<file path="src/rtl/hamming_decoder.sv">
// Hamming(7,4) serial decoder: corrects one bit error per codeword, emits d1..d4 serially.
// Latency: d1 appears the cycle after the edge that samples position 7; d2..d4 follow back to back.
// No back-pressure: input is taken whenever din_valid=1, and output drains unconditionally in 4 cycles.
module hamming_decoder (
  input  logic clk,
  input  logic rst_n,
  input  logic din,
  input  logic din_valid,
  output logic dout,
  output logic dout_valid,
  output logic err_corrected
);

  // Input framing: shift register (position 1 ends up in bit 6) and position counter 0..6
  logic [6:0] in_sr;
  logic [2:0] bit_cnt;

  // Output side: d1 at bit 3, remaining-bit counter, correction marker for the d1 cycle
  logic [3:0] out_sr;
  logic [2:0] out_cnt;
  logic       err_flag;

  // Decode path, evaluated on the position-7 edge
  logic [6:0] word;
  logic [6:0] fixed;
  logic [2:0] syn;
  logic [3:0] data;
  logic       last_bit;

  assign last_bit = din_valid && (bit_cnt == 3'd6);

  // Assemble the full codeword with the incoming bit, compute syndrome and flip the erroneous position.
  // Position k lives at word[7-k], so c1 = word[6] and c7 = word[0].
  always_comb begin
    word   = {in_sr[5:0], din};
    syn[0] = word[6] ^ word[4] ^ word[2] ^ word[0];
    syn[1] = word[5] ^ word[4] ^ word[1] ^ word[0];
    syn[2] = word[3] ^ word[2] ^ word[1] ^ word[0];
    fixed  = word;
    if (syn != 3'd0) begin
      fixed[3'd7 - syn] = ~word[3'd7 - syn];
    end
    // d1 = c3, d2 = c5, d3 = c6, d4 = c7
    data = {fixed[4], fixed[2], fixed[1], fixed[0]};
  end

  // Input shift register and position counter; only valid bits advance the frame
  always_ff @(posedge clk or negedge rst_n) begin
    if (!rst_n) begin
      in_sr   <= 7'd0;
      bit_cnt <= 3'd0;
    end else if (din_valid) begin
      in_sr   <= {in_sr[5:0], din};
      bit_cnt <= last_bit ? 3'd0 : bit_cnt + 3'd1;
    end
  end

  // Output register: load the corrected nibble on the position-7 edge, otherwise drain one bit per cycle.
  // The drain always finishes before the next load can happen, so load has no conflict with shifting.
  always_ff @(posedge clk or negedge rst_n) begin
    if (!rst_n) begin
      out_sr   <= 4'd0;
      out_cnt  <= 3'd0;
      err_flag <= 1'b0;
    end else if (last_bit) begin
      out_sr   <= data;
      out_cnt  <= 3'd4;
      err_flag <= (syn != 3'd0);
    end else begin
      err_flag <= 1'b0;
      if (out_cnt != 3'd0) begin
        out_sr  <= {out_sr[2:0], 1'b0};
        out_cnt <= out_cnt - 3'd1;
      end
    end
  end

  // Drive outputs from the output register; dout is forced low when idle
  always_comb begin
    dout_valid    = (out_cnt != 3'd0);
    dout          = dout_valid & out_sr[3];
    err_corrected = err_flag;
  end

endmodule

</file>
<file path="config.mk">
export PLATFORM = ihp-sg13g2
export DESIGN_NAME = hamming_decoder
export DESIGN_NICKNAME = d
export VERILOG_FILES = /design/src/rtl/hamming_decoder.sv
export SDC_FILE = /design/constraint.sdc
export NUM_CORES = 1
export LEC_CHECK = 0
export ABC_AREA = 1
export BUFFER_PORTS_ARGS = -buffer_cell sg13g2_buf_2
export CAP_MARGIN = 15
export CELL_PAD_IN_SITES_DETAIL_PLACEMENT = 1
export CELL_PAD_IN_SITES_GLOBAL_PLACEMENT = 1
export CORE_AREA = 20 20 83 86
export CTS_CLUSTER_DIAMETER = 100
export DETAILED_ROUTE_END_ITERATION = 8
export DIE_AREA = 0 0 103 106
export GPL_ROUTABILITY_DRIVEN = 0
export PLACE_DENSITY = 0.87
export SYNTH_ARGS = -nofsm -noshare
export SYNTH_HDL_FRONTEND = slang
export SYNTH_SLANG_ARGS = --single-unit
export TNS_END_PERCENT = 20
</file>
<file path="constraint.sdc">
create_clock -name clk -period 3.4 [get_ports clk]
set_clock_uncertainty 0.05 [all_clocks]
set_input_delay 0.34 -clock clk [delete_from_list [all_inputs] [get_ports clk]]
set_output_delay 0.34 -clock clk [all_outputs]
set_load 0.1 [all_outputs]
</file>
==> summary.txt, run 1 <==
Clocking
  • Postcts setup bufs: 0
  • Clk slew on worst S/H paths: 0.05 ns
  • CTS Buffer Depth: 2
  • CTS buffer count: 5
  • CTS tree: done
  • Root buf cell: buf_2
  • Hold_buf cts: 0
  • H-tree levels: 2
  • Post-CTS sizing: 0
  • Clk Latency, worst-skew pair: 0.20 ns
  • Clock sinks: 17

Status
  • Status: complete, no violations

Die
  • Starting Density: 46.3%
  • Die area: 10,900 um2
  • Die W: 103 um
  • Well-Tap Cells: 0
  • Die Height: 106 um
  • Ports: 7
  • CORE AREA: 3770 um2
  • Row count: 16

Timing
  • Tcrit/Tclk final: 43.8%
  • Fin Setup TNS: 0 ns
  • Final Hold Vio Count: 0
  • Final setup fails: 0
  • Max-fanout violation count: 0
  • F_max: 672 MHz
  • Tmin final: 1.49 ns
  • Setup ws final: 1.91 ns
  • Slew @ Worst Pin: 0.242 ns
  • Max Slew Vio Count: 0
  • Rel. slew slack: 90.3%
  • RSZ-0062 raised after global routing: no

Route
  • DR pass1 iterations: 4
  • Routed vias: 783
  • Routed WL per cell: 21.5 um
  • Routed WL: 2900 um
  • Post-DRT Antenna Nets: 0
  • Number of remaining DRC errors: 0
  • Drt initial violations: 61
  • DR vias/cell: 5.80

Synth
  • Most frequent cell after synthesis: nand2_1
  • Synthesized area: 1750 um2
  • #FFs+latches synth: 17
  • Synth top area share: 47.7%
  • Top cells by area, synth: dfrbpq_1, nand2_1, xnor2_1
  • Post-synth top area cell: dfrbpq_1
  • Synthesized Nets: 123
  • Sequential area share after synthesis: 47.7%
  • Synth warn: 1
  • Mapped Cells: 119
  • Syn Area/Cell: 14.7 um2
  • Commonest cells in the netlist: nand2_1, dfrbpq_1, a21oi_1, inv_1, nor2_1
  • Post-synth top flop: dfrbpq_1
  • Cell variety after synth: 18

Power
  • Sw Ratio: 35.9%
  • Power density cells: 394 nW/um2
  • Seq pwr share: 52.2%
  • Static Leak: 112 nW
  • Worst VDD drop: 1540 uV
  • Combinational Power Share: 36.7%
  • Clock share of power: 11.1%
  • PnR Total Power: 0.739 mW
  • Cell Int Power: 0.473 mW
  • Switch Pwr: 0.266 mW

Worst setup path
  • CP Data Arrival Time: 1.10 ns
  • RR Endpoint: out_sr[3]
  • R2R depth: 9
  • Crit path kind: register to output port
  • Reg-to-reg startpoint: in_sr[1]
  • Worst Path Max Fanout: 5
  • Crit start category: register
  • CP endpoint kind: output port
  • Critical Path RT: 3.01 ns
  • Flop-to-flop setup slack: 2.07 ns

GRT
  • Gr ovfl total: 0
  • Tot GR Track Use: 4.16%
  • Largest net degree at the start of global routing: 9
  • Initial antenna violation count: 0
  • Vias in the first global route: 853
  • Global-route wire length before repair: 4910 um

Min path
  • Hold Startpoint: out_cnt[0]
  • HP Class: register to register
  • Hold depth: 1
  • Hold Path Sink: out_cnt[0]

Placement
  • Final HPWL from detailed placement: 2250 um
  • Setup WS pre-CTS: 1.88 ns
  • Cell count after placement: 127
  • Port Buffers: 6

Final layout
  • Fin nets: 138
  • Area Growth Syn to Fin: 7.48%
  • FILL cells: 271
  • Fin cells: 135
  • Share of layout cells above drive strength 1: 14.8%
  • # diodes: 0

Flow run
  • Max Cap Viol: 0
==> metal layers <==
metal | track usage, % | routed length, um | up-vias
Metal2 | 11.8 | 1710 | 348
Metal1 | - | - | 426
Metal3 | 5.79 | 1170 | 9
Metal5 | 0 | 0 | -
Metal4 | 0 | 31 | 0
==> worst max-delay path by stage <==
stage | start | to | slack (ns) | depth (start not counted)
finish | out_cnt[0] | dout | 1.91 | 5
floorplan | out_cnt[0] | dout | 1.63 | 4
global placement | din | out_sr[1] | 1.94 | 10
detailed placement | din | out_sr[1] | 1.88 | 10
global route | out_cnt[0] | dout | 1.82 | 5
CTS | out_cnt[0] | dout | 1.90 | 5
==> cell usage in the layout (no fill, tap or decap), drive strengths merged <==
master / count
a21oi: 15
a22oi: 1
buf: 14
dfrbpq: 17
inv: 16
mux2: 1
nand2: 26
nand2b: 3
nand3: 5
nor2: 14
nor3: 3
o21ai: 9
xnor2: 9
xor2: 2
==> kinds of logic (layout without fill, tap and decap cells) <==
logic type / count (synthesis) / count (layout) / synth area share [%]
AND/OR/NAND/NOR: 51 / 51 / 24.0
AO/OA/AOI/OAI: 25 / 25 / 13.7
flip-flops: 17 / 17 / 47.7
XOR/XNOR: 11 / 11 / 9.14
buffers and inverters: 14 / 30 / 4.47
multiplexers: 1 / 1 / 1.04
==> power groups by stage <==
stage	Combinational (mW)	Sequential (mW)	Clock [mW]
6_report	0.271	0.386	0.0818
5_1_grt	0.301	0.390	0.0932
4_1_cts	0.273	0.387	0.0858
3_5_place_dp	0.271	0.391	0
3_3_place_gp	0.260	0.389	0
2_1_floorplan	0.209	0.392	0
==> cell type report <==
cell class | instances | area [um2] | area share (%)
multi-input cells | 88 | 836 | 44.5
repair buffers | 9 | 76.2 | 4.06
flip-flops and latches | 17 | 833 | 44.3
clock buffers | 5 | 45.4 | 2.42
clock inverters | 3 | 16.3 | 0.870
inverters | 13 | 70.8 | 3.77
==> critical path, stage by stage, from the launching register on <==
cell and delay (ns):
dfrbpq_1 0.20, nor2_1 0.13, nand2_1 0.18, inv_1 0.15, nor2_1 0.06, buf_2 0.19
==> state kept, by name, summed over array words and instances, names as in the netlist <==
register / flops
err_corrected: 1
out_sr: 4
bit_cnt: 3
out_cnt: 3
in_sr: 6
==> per-stage QoR <==
| step | utilization (%) | hold WS [ns] | instance area (um2) |
|---|---|---|---|
| 5_1_grt | 49.8 | 0.253 | 1880 |
| 6_report | 49.8 | 0.236 | 1880 |
| 4_1_cts | 49.8 | 0.243 | 1880 |
| 2_1_floorplan | - | 0.201 | 1750 |
| 3_5_place_dp | 48.1 | 0.225 | 1820 |
| 3_3_place_gp | 48.1 | 0.215 | 1820 |
(Power assumes the default switching activity.)
==> run 2, diff against run 1 <==
ABC_AREA = 0   (was 1)
CORE_AREA = default   (was 20 20 83 86)
CORE_MARGIN = 20   (was default)
CORE_UTILIZATION = 48   (was default)
DIE_AREA = default   (was 0 0 103 106)
PLACE_DENSITY = 0.9   (was 0.87)
clock period = 1.5 ns   (was 3.4 ns; I/O delays follow)
==> run 2 against run 1 <==
  * Worst setup slack got worse by 1.7 ns
  * Non-clock buffer count rose by 5
  * Sequential share of layout area down 1.7 points
  * Critical endpoint is now out_sr[1]
  * Largest cell class unchanged
  * Highest routed layer is now Metal5
==> summary.txt, run 2 <==
Status
  • Status: complete, no violations

Synth
  • Simple-gate share of the synthesized area: 23.2% (-0.81 points)
  • Mux contribution to synthesized area: 7.76% (+6.7 points)
  • Largest family of logic cells by synthesized area: simple AND/OR/NAND/NOR gates
  • Xor/xnor share of the synthesized area: 8.33% (-0.81 points)
  • Synth warn: 1 (unchanged)
  • Post-synth top area cell: dfrbpq_1
  • Most frequent cell after synthesis: dfrbpq_1
  • Mapped Cells: 114 (-4.2%)
  • Commonest cells in the netlist: dfrbpq_1, nand3_1, nand2_1
  • Top cells by area, synth: dfrbpq_1, nand3_1, buf_8
  • Post-synth top flop: dfrbpq_1
  • Synth top area share: 43.4% (-4.2 points)
  • Syn Area/Cell: 16.8 um2 (+15%)
  • Synthesized Nets: 118 (-4.1%)
  • Cell variety after synth: 24 (+6)
  • Sequential area share after synthesis: 43.4% (-4.2 points)
  • Synthesized area: 1920 um2 (+9.8%)
  • #FFs+latches synth: 17 (unchanged)
  • Compound-Gate Fraction of Synth Area: 8.51% (-5.2 points)

Timing
  • Tmin final: 1.31 ns
  • Fin Setup TNS: 0 ns (unchanged)
  • Worst hold slack: 0.0848 ns (-0.151 ns)
  • F_max: 763 MHz
  • Slew @ Worst Pin: 0.312 ns (+0.0695 ns)
  • Final setup fails: 0 (unchanged)
  • Max-fanout violation count: 0 (unchanged)
  • Rel. slew slack: 87.6% (-2.8 points)
  • RSZ-0062 raised after global routing: no
  • Tcrit/Tclk final: 87.4%
  • Max Slew Vio Count: 0 (unchanged)
  • Final Hold Vio Count: 0 (unchanged)

Clocking
  • Clk Latency, worst-skew pair: 0.19 ns (about the same)
  • Postcts setup bufs: 0 (unchanged)
  • CTS Buffer Depth: 2 (unchanged)
  • Post-CTS sizing: 0 (unchanged)
  • Root buf cell: buf_2
  • Hold_buf cts: 0 (unchanged)
  • H-tree levels: 2 (unchanged)
  • Clock sinks: 17 (unchanged)
  • CTS tree: done
  • CTS buffer count: 5 (unchanged)
  • Clk slew on worst S/H paths: 0.06 ns (about the same)

Power
  • Switch Pwr: 0.491 mW (+85%)
  • Worst VDD drop: 3290 uV (+110%)
  • Combinational Power Share: 32.1% (-4.6 points)
  • Seq pwr share: 56.7% (+4.5 points)
  • Clock share of power: 11.2% (about the same)
  • PnR Total Power: 1.55 mW (+110%)
  • Cell Int Power: 1.06 mW (+120%)
  • Sw Ratio: 31.7% (-4.2 points)
  • Power density cells: 795 nW/um2 (+100%)
  • Static Leak: 110 nW (-1.8%)

Route
  • Drt initial violations: 45 (-26%)
  • Routed WL per cell: 23.1 um (+7.5%)
  • Routed WL: 2960 um (+1.9%)
  • Number of remaining DRC errors: 0 (unchanged)
  • DR vias/cell: 6.49 (+12%)
  • Routed vias: 831 (+6.1%)
  • Post-DRT Antenna Nets: 0 (unchanged)
  • DR pass1 iterations: 4 (unchanged)

Flow run
  • Max Cap Viol: 0 (unchanged)

Die
  • Die Height: 103 um (-2.6%)
  • Row count: 16 (unchanged)
  • Die area: 10,700 um2 (-2.4%)
  • Ports: 7 (unchanged)
  • CORE AREA: 3800 um2 (+0.77%)
  • Die W: 103 um (+0.20%)
  • Starting Density: 50.4% (+4.1 points)
  • Well-Tap Cells: 0 (unchanged)

GRT
  • Tot GR Track Use: 4.40% (+0.24 points)
  • Largest net degree at the start of global routing: 9 (unchanged)
  • Gr ovfl total: 0 (unchanged)
  • Initial antenna violation count: 0 (unchanged)
  • Vias in the first global route: 864 (+1.3%)
  • Global-route wire length before repair: 5130 um (+4.4%)

Worst setup path
  • CP endpoint kind: register
  • Crit start category: register
  • Crit path kind: register to register
  • Worst Path Max Fanout: 8 (+3)
  • Critical Path RT: 1.51 ns (-1.50 ns)
  • CP Data Arrival Time: 1.32 ns (+0.22 ns)

Final layout
  • Final non-filler cell area: 1950 um2 (+3.9%)
  • Top flop regs: in_sr (6), out_sr (4)
  • Largest register FFs: 6 (unchanged)
  • Share of layout cells above drive strength 1: 12.5% (-2.3 points)
  • Commonest non-fill, non-tap cell in the layout: dfrbpq_1
  • Fin cells: 128 (-5.2%)
  • Area Growth Syn to Fin: 1.70%
  • Fin nets: 131 (-5.1%)
  • Most frequent cells in the layout: dfrbpq_1, nand3_1, nand2_1
  • # diodes: 0 (unchanged)
  • Most flop-heavy register: in_sr

Placement
  • Cell count after placement: 120 (-5.5%)
  • Post-placement cell area: 1890 um2 (+4.0%)
  • Port Buffers: 6 (unchanged)
  • Final HPWL from detailed placement: 2250 um (-0.24%)

Min path
  • HP Class: input port to async pin
==> run 2: cell types whose count changed in the layout (fill, tap and decap cells not counted), moves of 6 or more <==
cell / before / now
a21oi_1: 13 / 4
inv_1: 16 / 8
nand2_1: 22 / 12
nand3_1: 5 / 16
nor2_1: 12 / 6
==> run 2: final timing paths <==
check,end,from,slack (ns),cells after the start
worst max-delay path,out_sr[1],in_sr[3],0.19,5
worst max register to register,out_sr[1],in_sr[3],0.19,5
min in group clk,bit_cnt[0],din_valid,0.10,2
worst min register to register,out_cnt[0],out_cnt[0],0.27,1
max in group asynchronous,in_sr[1],rst_n,1.03,2
worst min-delay path,bit_cnt[1],rst_n,0.08,1
==> run 2: metal layers <==
| metal | vias up | global-route usage [%] | wire [um] |
|---|---|---|---|
| Metal2 | 379 | 12.1 | 1670 |
| Metal3 | 14 | 6.31 | 1230 |
| Metal4 | 2 | 0 | 48 |
| Metal5 | - | 0 | 6 |
| Metal1 | 436 | - | - |
==> run 2: cell type report <==
class / instances / area, um2
clock buffer: 5 / 45.4
clock inverter: 3 / 16.3
inverter: 5 / 27.2
fill: 272 / 1850
multi-input combinational: 84 / 916
sequential: 17 / 833
timing repair buffer: 14 / 112
==> run 2: logic make-up after synthesis <==
logic type             count (synthesis)
AO/OA/AOI/OAI                         16
XOR/XNOR                              11
buffers and inverters                 13
flip-flops                            17
multiplexers                           8
AND/OR/NAND/NOR                       49
==> run 2: stage by stage <==
step | worst slack, ns | utilization [%]
5_1_grt | 0.0668 | 51.3
3_5_place_dp | 0.197 | 49.7
6_report | 0.189 | 51.3
3_3_place_gp | 0.295 | 49.7
4_1_cts | 0.221 | 51.3
2_1_floorplan | 0.400 | -
==> run 2: power groups by stage <==
| stage | clock network, mW | registers [mW] | logic [mW] |
|---|---|---|---|
| final | 0.174 | 0.879 | 0.498 |
| after global placement | 0 | 0.879 | 0.476 |
| after global routing | 0.201 | 0.891 | 0.552 |
| after CTS | 0.182 | 0.880 | 0.498 |
| after floorplan | 0 | 0.856 | 0.453 |
| after detailed placement | 0 | 0.890 | 0.495 |
==> run 2: critical path, stage by stage, from the launching register on <==
cell	delay, ns
dfrbpq_1	0.30
xor2_1	0.19
xor2_1	0.32
nand2_1	0.11
a221oi_1	0.12
nor4_1	0.10
==> run 3, diff against run 2 <==
clock period = 1.34 ns   (was 1.5 ns; I/O delays follow)
==> run 3 against run 2 <==
  * Critical path depth up 1
  * Largest cell class unchanged
  * Clock power rose by 13%
  * Maximum frequency rose by 10%
==> summary.txt, run 3 (synthesis gave the netlist of run 2 again) <==
Clocking
  • CTS buffer count: 5 (unchanged)
  • H-tree levels: 2 (unchanged)
  • Clk slew on worst S/H paths: 0.06 ns (about the same)
  • CTS Buffer Depth: 2 (unchanged)
  • Clk Latency, worst-skew pair: 0.19 ns (about the same)
  • Root buf cell: buf_2
  • CTS tree: done
  • Clock sinks: 17 (unchanged)

Timing
  • RSZ-0062 raised after global routing: no
  • Tcrit/Tclk final: 88.6% (+1.2 points)
  • Max Slew Vio Count: 0 (unchanged)
  • Slew @ Worst Pin: 0.275 ns (-0.0373 ns)
  • Final Hold Vio Count: 0 (unchanged)
  • F_max: 842 MHz (+10%)
  • Rel. slew slack: 89.1% (+1.5 points)
  • Tmin final: 1.19 ns (-0.123 ns)
  • Max-fanout violation count: 0 (unchanged)
  • Setup ws final: 0.152 ns (-0.0367 ns)
  • Final setup fails: 0 (unchanged)
  • Fin Setup TNS: 0 ns (unchanged)

Die
  • Well-Tap Cells: 0 (unchanged)
  • Starting Density: 50.4% (unchanged)
  • Die W: 103 um (unchanged)
  • Ports: 7 (unchanged)
  • Die Height: 103 um (unchanged)
  • Row count: 16 (unchanged)
  • CORE AREA: 3800 um2 (unchanged)
  • Die area: 10,700 um2 (unchanged)

Route
  • Drt initial violations: 65 (+44%)
  • DR pass1 iterations: 4 (unchanged)
  • Number of remaining DRC errors: 0 (unchanged)
  • Routed vias: 844 (+1.6%)
  • Metal2 wire length: 1790 um (+7.3%)
  • WL Metal3: 1290 um (+4.1%)
  • Routed WL: 3170 um (+7.3%)
  • DR vias/cell: 6.49 (about the same)
  • Metal4 routed WL: 99 um (+110%)
  • Post-DRT Antenna Nets: 0 (unchanged)
  • Routed WL per cell: 24.4 um (+5.7%)

Power
  • Power density cells: 893 nW/um2 (+12%)
  • Worst VDD drop: 4930 uV (+50%)
  • Static Leak: 108 nW (-1.1%)
  • PnR Total Power: 1.76 mW (+13%)

Placement
  • Cell count after placement: 120 (unchanged)
  • Final HPWL from detailed placement: 2450 um (+9.1%)
  • Port Buffers: 6 (unchanged)
  • Setup WS pre-CTS: 0.118 ns (-0.0781 ns)
  • Post-placement cell area: 1890 um2 (unchanged)

Final layout
  • Fin nets: 133 (+1.5%)
  • # diodes: 0 (unchanged)
  • Share of layout cells above drive strength 1: 13.8% (+1.3 points)
  • Final non-filler cell area: 1970 um2 (+0.93%)
  • Commonest non-fill, non-tap cell in the layout: nand3_1
  • Largest register FFs: 6 (unchanged)
  • Area Growth Syn to Fin: 2.65%
  • Top flop regs: in_sr (6), out_sr (4)
  • Fin cells: 130 (+1.6%)
  • Most frequent cells in the layout: nand3_1, dfrbpq_1, nand2_1
  • Most flop-heavy register: in_sr

GRT
  • Largest net degree at the start of global routing: 9 (unchanged)
  • Global-route wire length before repair: 5180 um (+1.1%)
  • Tot GR Track Use: 4.60% (+0.20 points)
  • Gr ovfl total: 0 (unchanged)
  • Initial antenna violation count: 0 (unchanged)
  • Vias in the first global route: 852 (-1.4%)

Worst setup path
  • Worst Path Max Fanout: 7 (-1)
  • Crit start category: register
  • Critical Path RT: 1.35 ns (-0.16 ns)
  • Crit path kind: register to register
  • CP Data Arrival Time: 1.20 ns (-0.12 ns)
  • CP endpoint kind: register

Flow run
  • Max Cap Viol: 0 (unchanged)

Status
  • Status: complete, no violations

Min path
  • HP Class: input port to register
run 3: repair_timing:
item | 4_1_cts | 5_1_grt
resized for setup | 0 | 2
hold endpoints to repair | 0 | 0
endpoints found under the setup margin | 0 | 4
hold buffers | 0 | 0
setup buffers | 0 | 2
run 3: per-stage QoR:
| stage | hold WS (ns) | utilization (%) |
|---|---|---|
| after detailed placement | 0.268 | 49.7 |
| after global placement | 0.243 | 49.7 |
| after floorplan | 0.181 | - |
| after global routing | 0.0803 | 51.8 |
| final | 0.0945 | 51.8 |
| after CTS | 0.0865 | 51.3 |
run 3: worst max-delay path, stage by stage, from the launching register on:
cell and delay [ns]:
dfrbpq_1 0.28, xor2_1 0.23, buf_1 0.12, nand3_1 0.07
a21oi_1 0.10, xnor2_1 0.11, a21oi_1 0.08
run 3: cell type report:
class | count | area [um2]
Clock buffer | 5 | 45.4
Clock inverter | 3 | 16.3
Fill cell | 269 | 1830
Inverter | 5 | 27.2
Multi-Input combinational cell | 84 | 916
Sequential cell | 17 | 836
Timing Repair Buffer | 16 | 127
run 3: where the power goes:
part	internal (mW)	switching, mW	total (mW)
logic	0.229	0.342	0.571
registers	0.887	0.103	0.990
clock network	0.0807	0.116	0.197
run 3: routing by layer:
layer   track usage, %  share of wire, %  up-vias
Metal5               0                 0        -
Metal4           0.184               3.1        0
Metal3            6.45                40       14
Metal2            12.6                56      391
Metal1               -                 -      439
run 3: final timing paths:
| kind | startpoint | depth (start not counted) | slack, ns | to |
|---|---|---|---|---|
| max in group asynchronous | rst_n | 2 | 0.84 | err_corrected |
| min in group asynchronous | rst_n | 1 | 0.10 | bit_cnt[1] |
| hold reg to reg | out_cnt[2] | 2 | 0.28 | out_cnt[2] |
| hold / removal | din_valid | 3 | 0.09 | bit_cnt[1] |
| setup reg to reg | in_sr[4] | 6 | 0.15 | out_sr[3] |
| setup / recovery | in_sr[4] | 6 | 0.15 | out_sr[3] |
